**config.mk**
```make
export PLATFORM = asap7
export DESIGN_NAME = isi_channel_fir_param_flat
export DESIGN_NICKNAME = d
export VERILOG_FILES = /design/src/rtl/isi_channel_fir_param_if.sv /design/src/rtl/isi_channel_fir_param.sv /design/src/flat_wrapper.sv
export SDC_FILE = /design/constraint.sdc
export NUM_CORES = 1
export LEC_CHECK = 0
export BUFFER_PORTS_ARGS = -buffer_cell BUFx2_ASAP7_75t_R
export CORE_AREA = 1 1 19.7 19.9
export CORNER = TC
export CTS_CLUSTER_SIZE = 8
export DETAILED_ROUTE_END_ITERATION = 7
export DIE_AREA = 0 0 20.7 20.9
export GPL_TIMING_DRIVEN = 0
export PLACE_DENSITY_LB_ADDON = 0.15
export REMOVE_ABC_BUFFERS = 1
export SLEW_MARGIN = 20
export SYNTH_ARGS = -nofsm -noshare
export SYNTH_HDL_FRONTEND = slang
export SYNTH_SLANG_ARGS = --single-unit
```
**constraint.sdc**
```tcl
# times in ps, capacitances in fF
create_clock -name clk -period 940 [get_ports clk]
set_input_delay 94 -clock clk [delete_from_list [all_inputs] [get_ports clk]]
set_output_delay 94 -clock clk [all_outputs]
set_load 1 [all_outputs]
```
**src/rtl/isi_channel_fir_param_if.sv**
```systemverilog
// Symbol stream, coefficient write port and control levels of the ISI channel model.
interface isi_channel_fir_param_if #(
   parameter int PULSE_RESPONSE_LENGTH = 3,
   parameter int SIGNAL_RESOLUTION     = 8,
   parameter int COEF_WIDTH            = 8
);
   localparam int ADDR_W = (PULSE_RESPONSE_LENGTH > 1) ? $clog2(PULSE_RESPONSE_LENGTH) : 1;

   // Streams are valid-only: no ready exists, so a symbol is consumed on every
   // cycle its valid is high and an output is presented for exactly one cycle.
   logic signed [SIGNAL_RESOLUTION-1:0] signal_in;
   logic                                signal_in_valid;
   logic signed [SIGNAL_RESOLUTION-1:0] signal_out;
   logic                                signal_out_valid;
   logic                                coef_wr_en;
   logic        [ADDR_W-1:0]            coef_wr_addr;
   logic signed [COEF_WIDTH-1:0]        coef_wr_data;
   logic                                hist_clr;
   logic                                bypass;

   modport master (
      output signal_in, signal_in_valid, coef_wr_en, coef_wr_addr, coef_wr_data,
             hist_clr, bypass,
      input  signal_out, signal_out_valid
   );

   modport slave (
      input  signal_in, signal_in_valid, coef_wr_en, coef_wr_addr, coef_wr_data,
             hist_clr, bypass,
      output signal_out, signal_out_valid
   );
endinterface

```
**src/rtl/isi_channel_fir_param.sv**
```systemverilog
// ISI channel model: symbol-indexed FIR with programmable pulse response,
// floor scaling by COEF_FRAC and saturation, two-cycle latency.
module isi_channel_fir_param #(
   parameter int PULSE_RESPONSE_LENGTH = 3,
   parameter int SIGNAL_RESOLUTION     = 8,
   parameter int COEF_WIDTH            = 8,
   parameter int COEF_FRAC             = 6
) (
   input logic                   clk,
   input logic                   rstn,
   isi_channel_fir_param_if.slave bus
);
   localparam int L  = PULSE_RESPONSE_LENGTH;
   localparam int RES = SIGNAL_RESOLUTION;
   localparam int CW = COEF_WIDTH;
   localparam int PW = RES + CW;
   localparam int SW = RES + CW + $clog2(L) + 1;

   localparam logic signed [SW-1:0] SAT_MAX  = SW'((1 << (RES - 1)) - 1);
   localparam logic signed [SW-1:0] SAT_MIN  = ~SAT_MAX;
   localparam logic signed [CW-1:0] COEF_ONE = CW'(1 << COEF_FRAC);

   logic signed [RES-1:0] hist      [L];
   logic signed [RES-1:0] hist_next [L];
   logic signed [CW-1:0]  coef      [L];
   logic signed [PW-1:0]  prod      [L];
   logic signed [RES-1:0] byp_val;
   logic                  byp_sel;
   logic                  s1_valid;
   logic signed [SW-1:0]  sum;
   logic signed [SW-1:0]  shifted;
   logic signed [RES-1:0] sat;
   logic signed [RES-1:0] out_q;
   logic                  out_valid_q;

   // History view including the incoming symbol; it also feeds the multipliers.
   always_comb begin
      for (int k = 0; k < L; k++) begin
         hist_next[k] = bus.hist_clr ? '0 : hist[k];
      end
      if (bus.signal_in_valid) begin
         hist_next[0] = bus.signal_in;
         for (int k = 1; k < L; k++) begin
            hist_next[k] = bus.hist_clr ? '0 : hist[k-1];
         end
      end
   end

   always_ff @(posedge clk or negedge rstn) begin
      if (!rstn) begin
         for (int k = 0; k < L; k++) hist[k] <= '0;
      end else begin
         for (int k = 0; k < L; k++) hist[k] <= hist_next[k];
      end
   end

   always_ff @(posedge clk or negedge rstn) begin
      if (!rstn) begin
         for (int k = 0; k < L; k++) coef[k] <= (k == 0) ? COEF_ONE : '0;
      end else if (bus.coef_wr_en && (int'(bus.coef_wr_addr) < L)) begin
         coef[bus.coef_wr_addr] <= bus.coef_wr_data;
      end
   end

   always_ff @(posedge clk or negedge rstn) begin
      if (!rstn) begin
         for (int k = 0; k < L; k++) prod[k] <= '0;
         byp_val  <= '0;
         byp_sel  <= 1'b0;
         s1_valid <= 1'b0;
      end else begin
         s1_valid <= bus.signal_in_valid;
         if (bus.signal_in_valid) begin
            for (int k = 0; k < L; k++) prod[k] <= PW'(hist_next[k]) * PW'(coef[k]);
            byp_val <= bus.signal_in;
            byp_sel <= bus.bypass;
         end
      end
   end

   // Arithmetic shift floors toward minus infinity; no rounding term is added.
   always_comb begin
      sum = '0;
      for (int k = 0; k < L; k++) sum = sum + SW'(prod[k]);
      shifted = sum >>> COEF_FRAC;
      if (shifted > SAT_MAX)      sat = SAT_MAX[RES-1:0];
      else if (shifted < SAT_MIN) sat = SAT_MIN[RES-1:0];
      else                        sat = shifted[RES-1:0];
   end

   always_ff @(posedge clk or negedge rstn) begin
      if (!rstn) begin
         out_q       <= '0;
         out_valid_q <= 1'b0;
      end else begin
         out_valid_q <= s1_valid;
         if (s1_valid) out_q <= byp_sel ? byp_val : sat;
      end
   end

   assign bus.signal_out       = out_q;
   assign bus.signal_out_valid = out_valid_q;
endmodule

```
**src/flat_wrapper.sv**
```systemverilog
// flat-port wrapper written by rule: the top's interface ports become plain ports
module isi_channel_fir_param_flat 
#(
   parameter int PULSE_RESPONSE_LENGTH = 3,
   parameter int SIGNAL_RESOLUTION     = 8,
   parameter int COEF_WIDTH            = 8,
   parameter int COEF_FRAC             = 6
)
  (clk, rstn, bus_signal_in, bus_signal_in_valid, bus_coef_wr_en, bus_coef_wr_addr, bus_coef_wr_data, bus_hist_clr, bus_bypass, bus_signal_out, bus_signal_out_valid);
  isi_channel_fir_param_if #(.PULSE_RESPONSE_LENGTH(PULSE_RESPONSE_LENGTH), .SIGNAL_RESOLUTION(SIGNAL_RESOLUTION), .COEF_WIDTH(COEF_WIDTH)) bus_i ();
  input logic clk;
  input logic rstn;
  input wire logic [$bits(bus_i.signal_in)-1:0] bus_signal_in;
  input wire logic [$bits(bus_i.signal_in_valid)-1:0] bus_signal_in_valid;
  input wire logic [$bits(bus_i.coef_wr_en)-1:0] bus_coef_wr_en;
  input wire logic [$bits(bus_i.coef_wr_addr)-1:0] bus_coef_wr_addr;
  input wire logic [$bits(bus_i.coef_wr_data)-1:0] bus_coef_wr_data;
  input wire logic [$bits(bus_i.hist_clr)-1:0] bus_hist_clr;
  input wire logic [$bits(bus_i.bypass)-1:0] bus_bypass;
  output wire logic [$bits(bus_i.signal_out)-1:0] bus_signal_out;
  output wire logic [$bits(bus_i.signal_out_valid)-1:0] bus_signal_out_valid;
  assign bus_i.signal_in = bus_signal_in;
  assign bus_i.signal_in_valid = bus_signal_in_valid;
  assign bus_i.coef_wr_en = bus_coef_wr_en;
  assign bus_i.coef_wr_addr = bus_coef_wr_addr;
  assign bus_i.coef_wr_data = bus_coef_wr_data;
  assign bus_i.hist_clr = bus_hist_clr;
  assign bus_i.bypass = bus_bypass;
  assign bus_signal_out = bus_i.signal_out;
  assign bus_signal_out_valid = bus_i.signal_out_valid;
  isi_channel_fir_param #(.PULSE_RESPONSE_LENGTH(PULSE_RESPONSE_LENGTH), .SIGNAL_RESOLUTION(SIGNAL_RESOLUTION), .COEF_WIDTH(COEF_WIDTH), .COEF_FRAC(COEF_FRAC)) u_core (.clk(clk), .rstn(rstn), .bus(bus_i));
endmodule
```
# Word-level counts from Yosys, hierarchy flattened
# Index checks and enable logic that the tools add are counted.
[totals]
ff_bits = 115
in_bits = 24
word_cells = 37
[op_classes]
addsub = 2
mul = 3
magnitude_cmp = 5
muxes = 10
bitwise_logic = 1
reduce_logical = 2
[ops]
columns = ["operator", "n"]
rows = [
  ["8-bit two-way mux", 7],
  ["8-bit by 8-bit multiplier with 16-bit output", 3],
  ["24-bit bitwise mux", 1],
  ["24-bit two-way mux", 1],
  ["17-bit by 16-bit adder with 18-bit output", 1],
  ["16-bit by 16-bit adder with 17-bit output", 1],
  ["8-bit demux with 2-bit select", 1],
  ["13-bit by 8-bit > comparator with 1-bit output, second input constant", 1],
  ["13-bit by 8-bit less-than comparator with 1-bit output, second input constant", 1],
  ["3-bit greater-or-equal comparator, second input constant", 1],
  ["3-bit by 1-bit less-than comparator with 1-bit output, second input constant", 1],
  ["2-bit inverter with 3-bit output", 1],
  ["1-bit logical AND", 2],
  ["2-bit less-than comparator, second input constant", 1],
]

# Depth between registers and ports, before layout
# Gate-level depths: netlist of run 1.
[depth]
word_depth = 6
depth_mapped = 26

# Worst setup path before layout of run 1
# No wires, ideal clock.
[synth_timing]
path_type = "in2reg"
startpoint = "input bus_signal_in_valid"
endpoint = "register u_core.prod[15] in the netlist's numbering"
setup_ps = 8.4
t_arrival_ps = 878.7
required_time_ps = 931.6
setup_slack_ps = 52.8
path_stages = 26
cell_sequence = "BUFx6f -> BUFx2 -> BUFx2 -> AND2x2 -> AO21x1 -> OR2x2 -> BUFx2 -> NOR2x1 -> XNOR2x2 -> FAx1 -> XOR2x2 -> FAx1 -> OR3x1 -> INVx1 -> FAx1 -> INVx1 -> FAx1 -> MAJx2 -> MAJx2 -> MAJx2 -> MAJx2 -> MAJx2 -> MAJx2 -> MAJx2 -> OR2x2 -> AO22x2"
[synth_via]
elab_chain_len = 2
[synth_rtl]
columns = ["item", "line", "source"]
rows = [
  ["start, declared", "flat_wrapper.sv:14", "input wire logic [$bits(bus_i.signal_in_valid)-1:0] bus_signal_in_valid;"],
  ["24-bit two-way mux", "isi_channel_fir_param.sv:41", "if (bus.signal_in_valid) begin"],
  ["8-bit by 8-bit multiplier with 16-bit output", "isi_channel_fir_param.sv:74", "for (int k = 0; k < L; k++) prod[k] <= PW'(hist_next[k]) * PW'(coef[k]);"],
  ["end, declared", "isi_channel_fir_param.sv:26", "logic signed [PW-1:0] prod [L];"],
]
# Several ways; a longest one is shown, not always the timed one.
# A chain may end at the register's enable or synchronous reset.

# Worst setup path after layout of run 1
[layout_timing]
startpoint = "input bus_signal_in_valid"
endpoint = "register u_core.prod[31] in the netlist's numbering"
# Same word-level chain as after synthesis.

==> results of run 1 <==
-- layer usage --
metal,track usage (%),vias to the layer above,share of wire [%]
M5,1.981,0,1.5
M3,21.07,564,53
M2,24.32,7080,38
M1,-,4397,-
M4,1.712,38,7.6
M6,0,0,0
M7,0,-,0
-- placed cells by master, fill, tap and decap left out, types with 4 or more instances in the layout --
| master | instances |
|---|---|
| INVx1_ASAP7_75t_R | 267 |
| NOR2x1_ASAP7_75t_R | 161 |
| FAx1_ASAP7_75t_R | 149 |
| DFFASRHQNx1_ASAP7_75t_R | 115 |
| TIEHIx1_ASAP7_75t_R | 115 |
| XNOR2x2_ASAP7_75t_R | 110 |
| AO21x1_ASAP7_75t_R | 82 |
| AND2x2_ASAP7_75t_R | 67 |
| NAND2x1_ASAP7_75t_R | 67 |
| MAJx2_ASAP7_75t_R | 64 |
| XOR2x2_ASAP7_75t_R | 61 |
| OA21x2_ASAP7_75t_R | 54 |
| OR3x1_ASAP7_75t_R | 43 |
| OR2x2_ASAP7_75t_R | 42 |
| BUFx2_ASAP7_75t_R | 30 |
| OR4x1_ASAP7_75t_R | 28 |
| BUFx10_ASAP7_75t_R | 18 |
| AND3x1_ASAP7_75t_R | 15 |
| OAI21x1_ASAP7_75t_R | 13 |
| AOI21x1_ASAP7_75t_R | 13 |
| AND4x1_ASAP7_75t_R | 9 |
| AO32x1_ASAP7_75t_R | 8 |
| BUFx3_ASAP7_75t_R | 7 |
| OA211x2_ASAP7_75t_R | 6 |
| INVx5_ASAP7_75t_R | 5 |
| INVx4_ASAP7_75t_R | 4 |
| INVx2_ASAP7_75t_R | 4 |
| OR5x1_ASAP7_75t_R | 4 |
-- area by class of cell --
class	count	area (um2)	share of cell area, %
Clock buffer	19	3.776	1.863
Clock inverter	12	1.414	0.6977
Inverter	273	12.09	5.963
Multi-Input combinational cell	1031	128.0	63.16
Sequential cell	115	43.59	21.51
Tap cell	138	4.024	1.985
Tie cell	115	5.030	2.482
Timing Repair Buffer	43	4.739	2.338
-- state kept, by name, summed over array words and instances (netlist names) --
register,cells
u_core.bus.signal_out,8
u_core.bus.signal_out_valid,1
u_core.byp_sel,1
u_core.byp_val,8
u_core.coef,24
u_core.hist,24
u_core.prod,48
u_core.s1_valid,1
-- cell usage after synthesis (all sizes together) (15+ instances only) --
| library cell | n | area, um2 |
|---|---|---|
| NOR2 | 161 | 14.08 |
| XOR2 | 62 | 9.958 |
| OR2 | 42 | 3.674 |
| INV | 273 | 12.06 |
| BUF | 84 | 6.299 |
| AND3 | 15 | 1.312 |
| OR3 | 45 | 3.966 |
| AND2 | 68 | 6.007 |
| FA | 149 | 30.41 |
| MAJ | 64 | 8.398 |
| XNOR2 | 113 | 18.17 |
| AO21 | 84 | 7.377 |
| OR4 | 28 | 2.858 |
| NAND2 | 69 | 6.153 |
| DFFASRHQN | 115 | 43.59 |
| OA21 | 54 | 5.511 |
-- repair_timing --
item,4_1_cts,5_1_grt
hold endpoints to repair,0,0
endpoints found under the setup margin,0,3
hold buffers,0,0
setup buffers,0,4
-- stage by stage --
step                power (mW)  util, %  TNS [ps]  instance area, um2  instances
floorplan                1.236        -    -14.41               188.7       1534
global placement         1.338    56.20     -6297               195.1       1704
detailed placement       1.350    56.80    -282.2               197.2       1711
CTS                      1.515    58.30         0               202.3       1742
global route             1.575    58.40         0               202.7       1746
finish                   1.510    58.40         0               202.7       1746
-- cells by family (layout without fill, tap and decap cells) --
kind of cell	count (synthesis)	in the layout	share of synthesized area, %
other	1	115	0.02302
buffers and inverters	357	347	9.660
AO/OA/AOI/OAI	200	200	11.23
AND/OR/NAND/NOR	443	443	20.92
XOR/XNOR	175	175	14.80
flip-flops	115	115	22.94
adder cells (fa/ha/maj)	213	213	20.43
-- power by group through the flow --
stage          Clock [mW]  Combinational [mW]  Sequential [mW]
3_5_place_dp            0                1.12            0.232
4_1_cts             0.166                1.12            0.230
2_1_floorplan           0                1.01            0.223
5_1_grt             0.171                1.17            0.232
6_report            0.163                1.12            0.229
3_3_place_gp            0                1.11            0.232
-- how the worst min path moves through the flow --
stage               cells past startpoint                 to  slack [ps]
floorplan                               1    u_core.prod[32]          54
finish                                  1  u_core.byp_val[2]          23
global placement                        1  u_core.byp_val[7]          56
global route                            1  u_core.byp_val[2]          17
detailed placement                      1  u_core.byp_val[7]          56
CTS                                     1  u_core.byp_val[2]          22
==> impl_results.html, run 1 <==
<table>
<tr><th>Metric</th><th>Value</th></tr>
<tr><th colspan="2">Setup path</th></tr>
<tr><td>Top fanout value on the critical path</td><td>between 40 and 50</td></tr>
<tr><td>Origin of the worst setup path</td><td>bus_signal_in_valid</td></tr>
<tr><td>Logic depth of the worst setup path including buffers</td><td>25</td></tr>
<tr><td>Critical path type</td><td>in2reg</td></tr>
<tr><td>Data required time of the worst path</td><td>1013 ps</td></tr>
<tr><td>Worst r2r path cells</td><td>17</td></tr>
<tr><td>Crit. End Element</td><td>flip-flop</td></tr>
<tr><td>CP arrival</td><td>between 900 and 1000 ps</td></tr>
<tr><td>Worst reg-to-reg setup slack</td><td>137 ps</td></tr>
<tr><td>Worst path top cell family by delay</td><td>adder cells</td></tr>
<tr><td>Slowest cell on crit path</td><td>FAx1_ASAP7_75t_R</td></tr>
<tr><td>Maximum cell stage delay along the critical path</td><td>between 70 and 80 ps</td></tr>
<tr><td>Worst setup path endpoint</td><td>u_core.prod[31]</td></tr>
<tr><td>Kind of start point of the critical path</td><td>input pin</td></tr>
<tr><td>Worst reg2reg path startpoint</td><td>u_core.coef[18]</td></tr>
<tr><td>Crit path top cell by count</td><td>MAJx2_ASAP7_75t_R</td></tr>
<tr><td>Critical register-to-register path endpoint</td><td>u_core.prod[46]</td></tr>
<tr><td>Crit path buffers/inverters</td><td>7</td></tr>
<tr><th colspan="2">Run status</th></tr>
<tr><td>Outcome</td><td>complete, no violations</td></tr>
<tr><th colspan="2">Die</th></tr>
<tr><td>Core Box Area</td><td>around 350 um2</td></tr>
<tr><td>Num ports</td><td>33</td></tr>
<tr><td>Die Area</td><td>around 430 um2</td></tr>
<tr><td>Vertical extent of the die</td><td>approximately 21 um</td></tr>
<tr><td>Site row count</td><td>69</td></tr>
<tr><td>Die width</td><td>around 21 um</td></tr>
<tr><td>Starting density of the core</td><td>around 55%</td></tr>
<tr><th colspan="2">Detailed routing</th></tr>
<tr><td>Vias after detailed routing</td><td>between 10k and 15k</td></tr>
<tr><td>Total DRC errors in the routed layout</td><td>0</td></tr>
<tr><td>Vias per cell</td><td>about 7</td></tr>
<tr><td>Number of antenna-violating nets in the routed design</td><td>0</td></tr>
<tr><td>Routed M4 length</td><td>around 260 um</td></tr>
<tr><td>M3 wire length</td><td>about 1800 um</td></tr>
<tr><td>Wire length on M2</td><td>between 1000 and 1500 um</td></tr>
<tr><td>Detail-routed net length per standard cell</td><td>1.956 um</td></tr>
<tr><td>Count of routing violations after the opening detailed-route iteration</td><td>310</td></tr>
<tr><td>DR pass1 iterations</td><td>4</td></tr>
<tr><td>Total routed wirelength</td><td>approximately 3400 um</td></tr>
<tr><th colspan="2">Yosys</th></tr>
<tr><td>Number of warnings reported in the yosys synthesis log</td><td>1</td></tr>
<tr><td>Primary flip-flop cell chosen by synthesis mapping</td><td>DFFASRHQNx1_ASAP7_75t_R</td></tr>
<tr><td>Number of instances in the synthesized netlist</td><td>about 1.5k</td></tr>
<tr><td>Distinct cell type count after synthesis</td><td>47</td></tr>
<tr><td>Post-synthesis average cell area</td><td>roughly 0.13 um2</td></tr>
<tr><td>Post-Syn Area</td><td>190.0 um2</td></tr>
<tr><td>FF+latch count, synth</td><td>115</td></tr>
<tr><td>Post-synthesis async set-or-reset flop share</td><td>100.0%</td></tr>
<tr><td>Fraction of the yosys area taken by sequential cells</td><td>a little under a quarter</td></tr>
<tr><th colspan="2">Min path</th></tr>
<tr><td>Class of the worst hold path</td><td>in2async</td></tr>
<tr><th colspan="2">Final layout</th></tr>
<tr><td>Share of cells above drive strength 1</td><td>a little under a third</td></tr>
<tr><td>Fillers</td><td>around 2k</td></tr>
<tr><td>Antenna Diode Count</td><td>0</td></tr>
<tr><td>NumNets Final</td><td>around 1.8k</td></tr>
<tr><td>Area added between synthesis and finish</td><td>6.668%</td></tr>
<tr><th colspan="2">Global route</th></tr>
<tr><td>Total grt overflow</td><td>0</td></tr>
<tr><td>Global-route wire length before repair</td><td>5609 um</td></tr>
<tr><td>Vias in the first global route</td><td>11.25k</td></tr>
<tr><td>Maximum number of pins on one net before global-route repair</td><td>50</td></tr>
<tr><td>Global router's overall resource usage</td><td>between 10% and 20%</td></tr>
<tr><th colspan="2">Power and ir drop</th></tr>
<tr><td>Clock network fraction of design power</td><td>between 10% and 20%</td></tr>
<tr><td>Worst IR drop on VDD</td><td>between 2 and 2.5 mV</td></tr>
<tr><td>Leakage</td><td>roughly 140 nW</td></tr>
<tr><td>Portion of total power attributed to combinational logic</td><td>74.0%</td></tr>
<tr><td>Net switching component of the power</td><td>634.8 uW</td></tr>
<tr><td>Share of power burned in registers</td><td>between 10% and 20%</td></tr>
<tr><td>Power per Cell Area</td><td>between 7000 and 8000 mW/mm2</td></tr>
<tr><td>Fraction of power spent switching nets</td><td>about 42%</td></tr>
<tr><td>Internal portion of total power</td><td>just under 900 uW</td></tr>
<tr><th colspan="2">Clocking</th></tr>
<tr><td>CTS-repair resized insts</td><td>0</td></tr>
<tr><td>CTS root buffer</td><td>BUFx4_ASAP7_75t_R</td></tr>
<tr><td>Max H-tree Level</td><td>4</td></tr>
<tr><td>Clock input transition at the sequential cells of the worst setup and hold paths</td><td>15 ps</td></tr>
<tr><td>Total clock buffers created by CTS</td><td>17</td></tr>
<tr><td>Clock latency of the later-clocked register in the worst-skew pair</td><td>between 80 and 90 ps</td></tr>
<tr><td># clock sinks</td><td>between 100 and 150</td></tr>
<tr><td>CTS tree</td><td>done</td></tr>
<tr><td>CTS max path bufs</td><td>2</td></tr>
<tr><th colspan="2">Placement</th></tr>
<tr><td>Final weighted congestion in routability-driven placement</td><td>between 0.5 and 0.6</td></tr>
<tr><td>Number of buffer cells added on primary ports</td><td>32</td></tr>
<tr><td>Place WS</td><td>-67.95 ps</td></tr>
<tr><td>Sum of net half-perimeters after detailed placement</td><td>2765 um</td></tr>
<tr><th colspan="2">Job</th></tr>
<tr><td>Reported max-cap violation count</td><td>0</td></tr>
<tr><th colspan="2">Timing</th></tr>
<tr><td>Count of pins over their slew limit</td><td>0</td></tr>
<tr><td>Number of endpoints with negative hold slack in the final report</td><td>0</td></tr>
<tr><td>Worst Tran Pin Value</td><td>about 190 ps</td></tr>
<tr><td>Worst Hold Slack</td><td>about 23 ps</td></tr>
<tr><td>Final critical path time including I/O delays and setup</td><td>901.5 ps</td></tr>
<tr><td>Fmax achieved</td><td>approximately 1100 MHz</td></tr>
<tr><td>Crit share post-route</td><td>between 90% and 100%</td></tr>
<tr><td>Fin worst setup slack</td><td>38.47 ps</td></tr>
<tr><td>Final setup skew</td><td>6.124 ps</td></tr>
<tr><td>Headroom to the max-slew limit</td><td>between 40 and 50%</td></tr>
<tr><td>RSZ-0062 raised after global routing</td><td>false</td></tr>
<tr><td>Final-report setup violation count</td><td>0</td></tr>
</table>
Power figures use the tool's default switching activity.
==> inputs of run 2 (changes only) <==
--- a/config.mk
+++ b/config.mk
@@ -11,8 +11,7 @@
 export CTS_CLUSTER_SIZE = 8
 export DETAILED_ROUTE_END_ITERATION = 7
 export DIE_AREA = 0 0 20.7 20.9
-export GPL_TIMING_DRIVEN = 0
-export PLACE_DENSITY_LB_ADDON = 0.15
+export PLACE_DENSITY = 0.73
 export REMOVE_ABC_BUFFERS = 1
 export SLEW_MARGIN = 20
 export SYNTH_ARGS = -nofsm -noshare
==> impl_results.html, run 2 (synthesis gave the netlist of run 1 again) <==
<table>
<tr><th>Metric</th><th>Value</th></tr>
<tr><th colspan="2">Timing</th></tr>
<tr><td>Number of endpoints with negative hold slack in the final report</td><td>0 (unchanged)</td></tr>
<tr><td>Fin worst setup slack</td><td>81.25 ps (+42.79 ps)</td></tr>
<tr><td>Fmax achieved</td><td>1164 MHz (+5.0%)</td></tr>
<tr><td>Crit share post-route</td><td>91.36% (-4.6 points)</td></tr>
<tr><td>Count of pins over their slew limit</td><td>0 (unchanged)</td></tr>
<tr><td>RSZ-0062 raised after global routing</td><td>false</td></tr>
<tr><td>Total Negative Setup Slacks</td><td>0 ps (unchanged)</td></tr>
<tr><td>Worst Tran Pin Value</td><td>228.4 ps (+38.95 ps)</td></tr>
<tr><td>Final setup skew</td><td>5.772 ps (-0.3518 ps)</td></tr>
<tr><td>Headroom to the max-slew limit</td><td>28.61% (-12 points)</td></tr>
<tr><td>Final critical path time including I/O delays and setup</td><td>858.7 ps (-42.79 ps)</td></tr>
<tr><td>Worst Hold Slack</td><td>30.59 ps (+7.264 ps)</td></tr>
<tr><td>Final-report setup violation count</td><td>0 (unchanged)</td></tr>
<tr><th colspan="2">Detailed routing</th></tr>
<tr><td>Total routed wirelength</td><td>3518 um (+3.0%)</td></tr>
<tr><td>Wire length on M2</td><td>1276 um (-2.1%)</td></tr>
<tr><td>Vias per cell</td><td>6.955 (+0.54%)</td></tr>
<tr><td>M3 wire length</td><td>1752 um (-2.6%)</td></tr>
<tr><td>DR pass1 iterations</td><td>4 (unchanged)</td></tr>
<tr><td>Total DRC errors in the routed layout</td><td>0 (unchanged)</td></tr>
<tr><td>Routed M4 length</td><td>414 um (+59%)</td></tr>
<tr><td>Vias after detailed routing</td><td>12.19k (+0.89%)</td></tr>
<tr><td>Detail-routed net length per standard cell</td><td>2.008 um (+2.7%)</td></tr>
<tr><td>Count of routing violations after the opening detailed-route iteration</td><td>427 (+38%)</td></tr>
<tr><td>Number of antenna-violating nets in the routed design</td><td>0 (unchanged)</td></tr>
<tr><th colspan="2">Setup path</th></tr>
<tr><td>Worst reg2reg path startpoint</td><td>u_core.hist[9]</td></tr>
<tr><td>Kind of start point of the critical path</td><td>input pin</td></tr>
<tr><td>Origin of the worst setup path</td><td>bus_signal_in_valid</td></tr>
<tr><td>Critical register-to-register path endpoint</td><td>u_core.prod[15]</td></tr>
<tr><td>Worst r2r path cells</td><td>22 (+5)</td></tr>
<tr><td>Data required time of the worst path</td><td>1000 ps (-12 ps)</td></tr>
<tr><td>Worst reg-to-reg setup slack</td><td>134 ps (-4 ps)</td></tr>
<tr><td>CP arrival</td><td>919 ps (-55 ps)</td></tr>
<tr><td>Crit. End Element</td><td>flip-flop</td></tr>
<tr><td>Top fanout value on the critical path</td><td>21 (-55%)</td></tr>
<tr><td>Critical path type</td><td>in2reg</td></tr>
<tr><th colspan="2">Placement</th></tr>
<tr><td>Place WS</td><td>9.107 ps (+77.06 ps)</td></tr>
<tr><td>Sum of net half-perimeters after detailed placement</td><td>2893 um (+4.6%)</td></tr>
<tr><td>Number of buffer cells added on primary ports</td><td>32 (unchanged)</td></tr>
<tr><td>Number of cells in the design after placement</td><td>1,720 (+0.53%)</td></tr>
<tr><td>Instance area after placement</td><td>196.6 um2 (-0.27%)</td></tr>
<tr><td>Final weighted congestion in routability-driven placement</td><td>0.6014 (+4.9%)</td></tr>
<tr><th colspan="2">Power and ir drop</th></tr>
<tr><td>Clock network fraction of design power</td><td>10.8% (about the same)</td></tr>
<tr><td>Portion of total power attributed to combinational logic</td><td>74.0% (about the same)</td></tr>
<tr><td>Internal portion of total power</td><td>877.1 uW (+0.21%)</td></tr>
<tr><td>Leakage</td><td>138.1 nW (-1.2%)</td></tr>
<tr><td>Power per Cell Area</td><td>7468 mW/mm2 (+0.23%)</td></tr>
<tr><td>Total power draw</td><td>1.506 mW (-0.28%)</td></tr>
<tr><td>Fraction of power spent switching nets</td><td>41.75% (-0.28 points)</td></tr>
<tr><td>Worst IR drop on VDD</td><td>3.429 mV (+43%)</td></tr>
<tr><td>Share of power burned in registers</td><td>15.2% (about the same)</td></tr>
<tr><td>Net switching component of the power</td><td>628.8 uW (-0.94%)</td></tr>
<tr><th colspan="2">Final layout</th></tr>
<tr><td>Most common cell after layout, fill and taps aside</td><td>INVx1_ASAP7_75t_R</td></tr>
<tr><td>Final core occ</td><td>58.11% (-0.29 points)</td></tr>
<tr><td>NumNets Final</td><td>1,774 (+0.28%)</td></tr>
<tr><td>Area added between synthesis and finish</td><td>6.131%</td></tr>
<tr><td>Share of cells above drive strength 1</td><td>31.41% (+0.26 points)</td></tr>
<tr><td>Final instance area</td><td>201.7 um2 (-0.50%)</td></tr>
<tr><td>Leading cell types in the layout, fill and taps excluded</td><td>INVx1_ASAP7_75t_R (267), NOR2x1_ASAP7_75t_R (161), FAx1_ASAP7_75t_R (149)</td></tr>
<tr><td>Registers with the highest flip-flop counts</td><td>u_core.prod: 48 flops, u_core.coef: 24 flops, u_core.hist: 24 flops</td></tr>
<tr><td>Largest register FFs</td><td>48 (unchanged)</td></tr>
<tr><td>Register with the highest flop count</td><td>u_core.prod</td></tr>
<tr><td>Number of standard cells in the layout, taps in and fillers out</td><td>1,752 (+0.34%)</td></tr>
<tr><td>Antenna Diode Count</td><td>0 (unchanged)</td></tr>
<tr><th colspan="2">Die</th></tr>
<tr><td>Core Box Area</td><td>347.1 um2 (unchanged)</td></tr>
<tr><td>Die Area</td><td>432.6 um2 (unchanged)</td></tr>
<tr><td>Die width</td><td>20.70 um (unchanged)</td></tr>
<tr><td>Num ports</td><td>33 (unchanged)</td></tr>
<tr><td>Vertical extent of the die</td><td>20.90 um (unchanged)</td></tr>
<tr><td>Starting density of the core</td><td>54.75% (unchanged)</td></tr>
<tr><td>Site row count</td><td>69 (unchanged)</td></tr>
<tr><th colspan="2">Global route</th></tr>
<tr><td>Routing usage on M3</td><td>20.37% (-0.70 points)</td></tr>
<tr><td>GRT M4 Usage</td><td>2.671% (+0.96 points)</td></tr>
<tr><td>Global router's overall resource usage</td><td>10.25% (+0.16 points)</td></tr>
<tr><td>Maximum number of pins on one net before global-route repair</td><td>68 (+36%)</td></tr>
<tr><td>Global-route wire length before repair</td><td>5701 um (+1.6%)</td></tr>
<tr><td>Routing usage on M2</td><td>24.99% (+0.67 points)</td></tr>
<tr><td>Total grt overflow</td><td>0 (unchanged)</td></tr>
<tr><td>Global route hottest layer</td><td>M2</td></tr>
<tr><td>Vias in the first global route</td><td>11.18k (-0.58%)</td></tr>
<tr><th colspan="2">Clocking</th></tr>
<tr><td>Clock latency of the later-clocked register in the worst-skew pair</td><td>86 ps (about the same)</td></tr>
<tr><td>CTS root buffer</td><td>BUFx4_ASAP7_75t_R</td></tr>
<tr><td>Post CTS Setup Buffer Count</td><td>0 (unchanged)</td></tr>
<tr><td>Total clock buffers created by CTS</td><td>17 (unchanged)</td></tr>
<tr><td>CTS max path bufs</td><td>2 (unchanged)</td></tr>
<tr><td>Max H-tree Level</td><td>4 (unchanged)</td></tr>
<tr><td>Clock input transition at the sequential cells of the worst setup and hold paths</td><td>15 ps (about the same)</td></tr>
<tr><td>CTS-repair resized insts</td><td>0 (unchanged)</td></tr>
<tr><td>CTS tree</td><td>done</td></tr>
<tr><td>CTS Hold Bufs</td><td>0 (unchanged)</td></tr>
<tr><td># clock sinks</td><td>115 (unchanged)</td></tr>
<tr><th colspan="2">Min path</th></tr>
<tr><td>Class of the worst hold path</td><td>in2async</td></tr>
<tr><th colspan="2">Job</th></tr>
<tr><td>Reported max-cap violation count</td><td>0 (unchanged)</td></tr>
<tr><th colspan="2">Run status</th></tr>
<tr><td>Outcome</td><td>complete, no violations</td></tr>
</table>
## run 2: cell types whose count changed in the layout (fill, tap and decap cells not counted), moves of 2 or more
cell                 delta
BUFx3_ASAP7_75t_R       +8
INVx3_ASAP7_75t_R       +3
BUFx16f_ASAP7_75t_R     -3
BUFx24_ASAP7_75t_R      -2
INVx5_ASAP7_75t_R       -2
BUFx8_ASAP7_75t_R       +3
BUFx6f_ASAP7_75t_R      +2
BUFx2_ASAP7_75t_R       +2
## run 2: power by group through the flow
stage          combinational (mW)  clock [mW]  sequential [mW]
2_1_floorplan                1.01           0            0.223
3_3_place_gp                 1.10           0            0.232
3_5_place_dp                 1.11           0            0.232
4_1_cts                      1.12       0.164            0.229
5_1_grt                      1.16       0.169            0.233
6_report                     1.11       0.163            0.229
## run 2: layout make-up
type / count / area (um2)
Clock buffer: 22 / 4.170
Clock inverter: 10 / 0.8894
Fill cell: 1805 / 145.4
Inverter: 273 / 12.07
Multi-Input combinational cell: 1031 / 128.0
Sequential cell: 115 / 43.59
Tap cell: 138 / 4.024
Tie cell: 115 / 5.030
Timing Repair Buffer: 48 / 3.864
## run 2: layer usage
layer  share of wire [%]  vias up
M7                     0        -
M6                     0        0
M5                   2.1        0
M4                    12       53
M3                    50      720
M2                    36     7000
M1                     -     4413
## run 2: worst max-delay path, stage by stage
cell,delay (ps)
BUFx2_ASAP7_75t_R,35
BUFx6f_ASAP7_75t_R,41
OR2x2_ASAP7_75t_R,36
OA21x2_ASAP7_75t_R,41
INVx1_ASAP7_75t_R,25
NAND2x1_ASAP7_75t_R,22
FAx1_ASAP7_75t_R,65
FAx1_ASAP7_75t_R,53
INVx1_ASAP7_75t_R,23
FAx1_ASAP7_75t_R,43
INVx1_ASAP7_75t_R,20
FAx1_ASAP7_75t_R,133
NAND2x1_ASAP7_75t_R,44
AOI221x1_ASAP7_75t_R,24
OA22x2_ASAP7_75t_R,33
MAJx2_ASAP7_75t_R,30
MAJx2_ASAP7_75t_R,31
MAJx2_ASAP7_75t_R,29
MAJx2_ASAP7_75t_R,28
XNOR2x2_ASAP7_75t_R,28
AO21x1_ASAP7_75t_R,18
## run 2: worst max-delay path by stage
stage                      endpoint  slack (ps)
floorplan           u_core.prod[14]         -14
global placement    u_core.prod[46]          24
detailed placement  u_core.prod[46]           9
CTS                 u_core.prod[46]          93
global route        u_core.prod[46]          65
finish              u_core.prod[46]          81
==> inputs of run 3 (changes only) <==
==> constraint.sdc (replaced) <==
# times in ps, capacitances in fF
create_clock -name clk -period 1100 [get_ports clk]
set_input_delay 110 -clock clk [delete_from_list [all_inputs] [get_ports clk]]
set_output_delay 110 -clock clk [all_outputs]
set_load 1 [all_outputs]
==> impl_results.html, run 3 (synthesis gave the netlist of run 1 again) <==
<table>
<tr><th>Metric</th><th>Value</th></tr>
<tr><th colspan="2">Clocking</th></tr>
<tr><td>CTS max path bufs</td><td>2 (unchanged)</td></tr>
<tr><td>CTS Hold Bufs</td><td>0 (unchanged)</td></tr>
<tr><td>CTS-repair resized insts</td><td>0 (unchanged)</td></tr>
<tr><td>Clock latency of the later-clocked register in the worst-skew pair</td><td>86 ps (about the same)</td></tr>
<tr><td>CTS tree</td><td>done</td></tr>
<tr><td>Post CTS Setup Buffer Count</td><td>0 (unchanged)</td></tr>
<tr><td>Max H-tree Level</td><td>4 (unchanged)</td></tr>
<tr><td>CTS root buffer</td><td>BUFx4_ASAP7_75t_R</td></tr>
<tr><td>Clock input transition at the sequential cells of the worst setup and hold paths</td><td>16 ps (+2 ps)</td></tr>
<tr><td># clock sinks</td><td>115 (unchanged)</td></tr>
<tr><td>Total clock buffers created by CTS</td><td>17 (unchanged)</td></tr>
<tr><th colspan="2">Final layout</th></tr>
<tr><td>Number of standard cells in the layout, taps in and fillers out</td><td>1,744 (-0.46%)</td></tr>
<tr><td>Register Area</td><td>43.59 um2 (unchanged)</td></tr>
<tr><td>Leading cell types in the layout, fill and taps excluded</td><td>INVx1_ASAP7_75t_R (267), NOR2x1_ASAP7_75t_R (161), FAx1_ASAP7_75t_R (149)</td></tr>
<tr><td>Largest register FFs</td><td>48 (unchanged)</td></tr>
<tr><td>Most common cell after layout, fill and taps aside</td><td>INVx1_ASAP7_75t_R</td></tr>
<tr><td>Share of cells above drive strength 1</td><td>31.07% (-0.34 points)</td></tr>
<tr><td>Area of the multi-input gates</td><td>128.0 um2 (unchanged)</td></tr>
<tr><td>NumNets Final</td><td>1,766 (-0.45%)</td></tr>
<tr><td>Fillers</td><td>1,814 (+0.50%)</td></tr>
<tr><td>Registers with the highest flip-flop counts</td><td>u_core.prod: 48 flops, u_core.coef: 24 flops, u_core.hist: 24 flops</td></tr>
<tr><td>Register with the highest flop count</td><td>u_core.prod</td></tr>
<tr><td>Final instance area</td><td>201.5 um2 (-0.10%)</td></tr>
<tr><td>Area added between synthesis and finish</td><td>6.023%</td></tr>
<tr><td>Antenna Diode Count</td><td>0 (unchanged)</td></tr>
<tr><th colspan="2">Setup path</th></tr>
<tr><td>CP arrival</td><td>951 ps (+32 ps)</td></tr>
<tr><td>Crit path cell chain</td><td>BUFx2 &gt; BUFx10 &gt; NAND2x1 &gt; AND2x4 &gt; NOR2x1 &gt; FAx1 &gt; INVx1 &gt; FAx1 &gt; INVx1 &gt; FAx1 &gt; INVx1 &gt; FAx1 &gt; NAND2x1 &gt; AOI221x1 &gt; OA22x2 &gt; MAJx2 &gt; MAJx2 &gt; MAJx2 &gt; MAJx2 &gt; XNOR2x2 &gt; AO21x1</td></tr>
<tr><td>Crit path buffers/inverters</td><td>5 (unchanged)</td></tr>
<tr><td>Slowest cell on crit path</td><td>FAx1_ASAP7_75t_R</td></tr>
<tr><td>Maximum cell stage delay along the critical path</td><td>133 ps (about the same)</td></tr>
<tr><td>Data required time of the worst path</td><td>1161 ps (+161 ps)</td></tr>
<tr><td>Worst r2r path cells</td><td>21 (-4.5%)</td></tr>
<tr><td>Kind of start point of the critical path</td><td>input pin</td></tr>
<tr><td>Crit. End Element</td><td>flip-flop</td></tr>
<tr><td>Worst path top cell family by delay</td><td>adder cells</td></tr>
<tr><td>Critical path type</td><td>in2reg</td></tr>
<tr><td>Top fanout value on the critical path</td><td>59 (+180%)</td></tr>
<tr><td>Worst reg2reg path startpoint</td><td>u_core.hist[11]</td></tr>
<tr><td>Worst reg-to-reg setup slack</td><td>286 ps (+153 ps)</td></tr>
<tr><td>Critical register-to-register path endpoint</td><td>u_core.prod[15]</td></tr>
<tr><th colspan="2">Timing</th></tr>
<tr><td>Final critical path time including I/O delays and setup</td><td>889.9 ps</td></tr>
<tr><td>Final-report setup violation count</td><td>0 (unchanged)</td></tr>
<tr><td>Fmax achieved</td><td>around 1100 MHz</td></tr>
<tr><td>Count of pins over their slew limit</td><td>0 (unchanged)</td></tr>
<tr><td>RSZ-0062 raised after global routing</td><td>false</td></tr>
<tr><td>Worst Hold Slack</td><td>32.16 ps (+1.563 ps)</td></tr>
<tr><td>Final setup skew</td><td>5.570 ps (-0.2023 ps)</td></tr>
<tr><td>Headroom to the max-slew limit</td><td>40.67% (+12 points)</td></tr>
<tr><td>Worst Tran Pin Value</td><td>189.8 ps (-38.60 ps)</td></tr>
<tr><td>Number of endpoints with negative hold slack in the final report</td><td>0 (unchanged)</td></tr>
<tr><td>Total Negative Setup Slacks</td><td>0 ps (unchanged)</td></tr>
<tr><td>Crit share post-route</td><td>between 80% and 90%</td></tr>
<tr><th colspan="2">Power and ir drop</th></tr>
<tr><td>Share of power burned in registers</td><td>15.3% (about the same)</td></tr>
<tr><td>Power per Cell Area</td><td>6400 mW/mm2 (-14%)</td></tr>
<tr><td>Internal portion of total power</td><td>742.5 uW (-15%)</td></tr>
<tr><td>Portion of total power attributed to combinational logic</td><td>73.7% (-0.3 points)</td></tr>
<tr><td>Leakage</td><td>137.3 nW (-0.56%)</td></tr>
<tr><td>Worst IR drop on VDD</td><td>3.129 mV (-8.7%)</td></tr>
<tr><td>Clock network fraction of design power</td><td>11.0% (+0.2 points)</td></tr>
<tr><td>Fraction of power spent switching nets</td><td>42.40% (+0.65 points)</td></tr>
<tr><td>Net switching component of the power</td><td>546.7 uW (-13%)</td></tr>
<tr><th colspan="2">Die</th></tr>
<tr><td>Vertical extent of the die</td><td>20.90 um (unchanged)</td></tr>
<tr><td>Die Area</td><td>432.6 um2 (unchanged)</td></tr>
<tr><td>Starting density of the core</td><td>54.75% (unchanged)</td></tr>
<tr><td>Num ports</td><td>33 (unchanged)</td></tr>
<tr><td>Core Box Area</td><td>347.1 um2 (unchanged)</td></tr>
<tr><td>Site row count</td><td>69 (unchanged)</td></tr>
<tr><td>Die width</td><td>20.70 um (unchanged)</td></tr>
<tr><th colspan="2">Job</th></tr>
<tr><td>Reported max-cap violation count</td><td>0 (unchanged)</td></tr>
<tr><th colspan="2">Min path</th></tr>
<tr><td>Class of the worst hold path</td><td>in2async</td></tr>
<tr><th colspan="2">Global route</th></tr>
<tr><td>Total grt overflow</td><td>0 (unchanged)</td></tr>
<tr><td>Global router's overall resource usage</td><td>10.31% (+0.056 points)</td></tr>
<tr><td>Global-route wire length before repair</td><td>5770 um (+1.2%)</td></tr>
<tr><td>Maximum number of pins on one net before global-route repair</td><td>87 (+28%)</td></tr>
<tr><td>Vias in the first global route</td><td>11.38k (+1.7%)</td></tr>
<tr><th colspan="2">Detailed routing</th></tr>
<tr><td>Vias per cell</td><td>7.010 (+0.79%)</td></tr>
<tr><td>DR pass1 iterations</td><td>4 (unchanged)</td></tr>
<tr><td>Number of antenna-violating nets in the routed design</td><td>0 (unchanged)</td></tr>
<tr><td>Detail-routed net length per standard cell</td><td>2.021 um (+0.66%)</td></tr>
<tr><td>Count of routing violations after the opening detailed-route iteration</td><td>317 (-26%)</td></tr>
<tr><td>Total routed wirelength</td><td>3525 um (+0.20%)</td></tr>
<tr><td>Total DRC errors in the routed layout</td><td>0 (unchanged)</td></tr>
<tr><td>Vias after detailed routing</td><td>12.23k (+0.33%)</td></tr>
<tr><th colspan="2">Run status</th></tr>
<tr><td>Outcome</td><td>complete, no violations</td></tr>
<tr><th colspan="2">Placement</th></tr>
<tr><td>Number of buffer cells added on primary ports</td><td>32 (unchanged)</td></tr>
<tr><td>Instance area after placement</td><td>196.0 um2 (-0.33%)</td></tr>
<tr><td>Final weighted congestion in routability-driven placement</td><td>0.5985 (-0.48%)</td></tr>
<tr><td>Sum of net half-perimeters after detailed placement</td><td>2853 um (-1.4%)</td></tr>
<tr><td>Number of cells in the design after placement</td><td>1,712 (-0.47%)</td></tr>
</table>
-- run 3: power by group through the flow --
stage	clock network [mW]	registers [mW]	logic, mW
2_1_floorplan	0	0.191	0.866
3_3_place_gp	0	0.199	0.940
3_5_place_dp	0	0.199	0.952
4_1_cts	0.142	0.197	0.953
5_1_grt	0.147	0.199	0.992
6_report	0.141	0.197	0.951
-- run 3: layout make-up --
| type | instances | share of cell area, % |
|---|---|---|
| Inverter | 273 | 5.992 |
| Tie cell | 115 | 2.497 |
| Sequential cell | 115 | 21.64 |
| Tap cell | 138 | 1.997 |
| Timing Repair Buffer | 40 | 1.599 |
| Clock buffer | 18 | 1.773 |
| Clock inverter | 14 | 0.9553 |
| Multi-Input combinational cell | 1031 | 63.55 |
-- run 3: routing by layer --
metal	wire length, um	global-route usage (%)
M2	1312	24.71
M6	0	0
M5	31	1.321
M3	1817	21.16
M4	363	3.030
M7	0	0
-- run 3: metrics by stage --
step / utilization [%] / setup slack [ps] / power [mW]
global placement: 56.41 / 149.6 / 1.139
CTS: 58.05 / 233.9 / 1.292
global route: 58.05 / 195.0 / 1.339
detailed placement: 56.46 / 150.4 / 1.151
floorplan: - / 129.6 / 1.057
finish: 58.05 / 210.1 / 1.289
-- run 3: how the worst max path moves through the flow --
stage                         from               to  slack [ps]  depth (start not counted)
5_1_grt        bus_signal_in_valid  u_core.prod[46]         195                         21
3_5_place_dp   bus_signal_in_valid  u_core.prod[46]         150                         21
6_report       bus_signal_in_valid  u_core.prod[46]         210                         21
3_3_place_gp   bus_signal_in_valid  u_core.prod[46]         150                         21
4_1_cts        bus_signal_in_valid  u_core.prod[46]         234                         21
2_1_floorplan  bus_signal_in_valid  u_core.prod[14]         130                         13
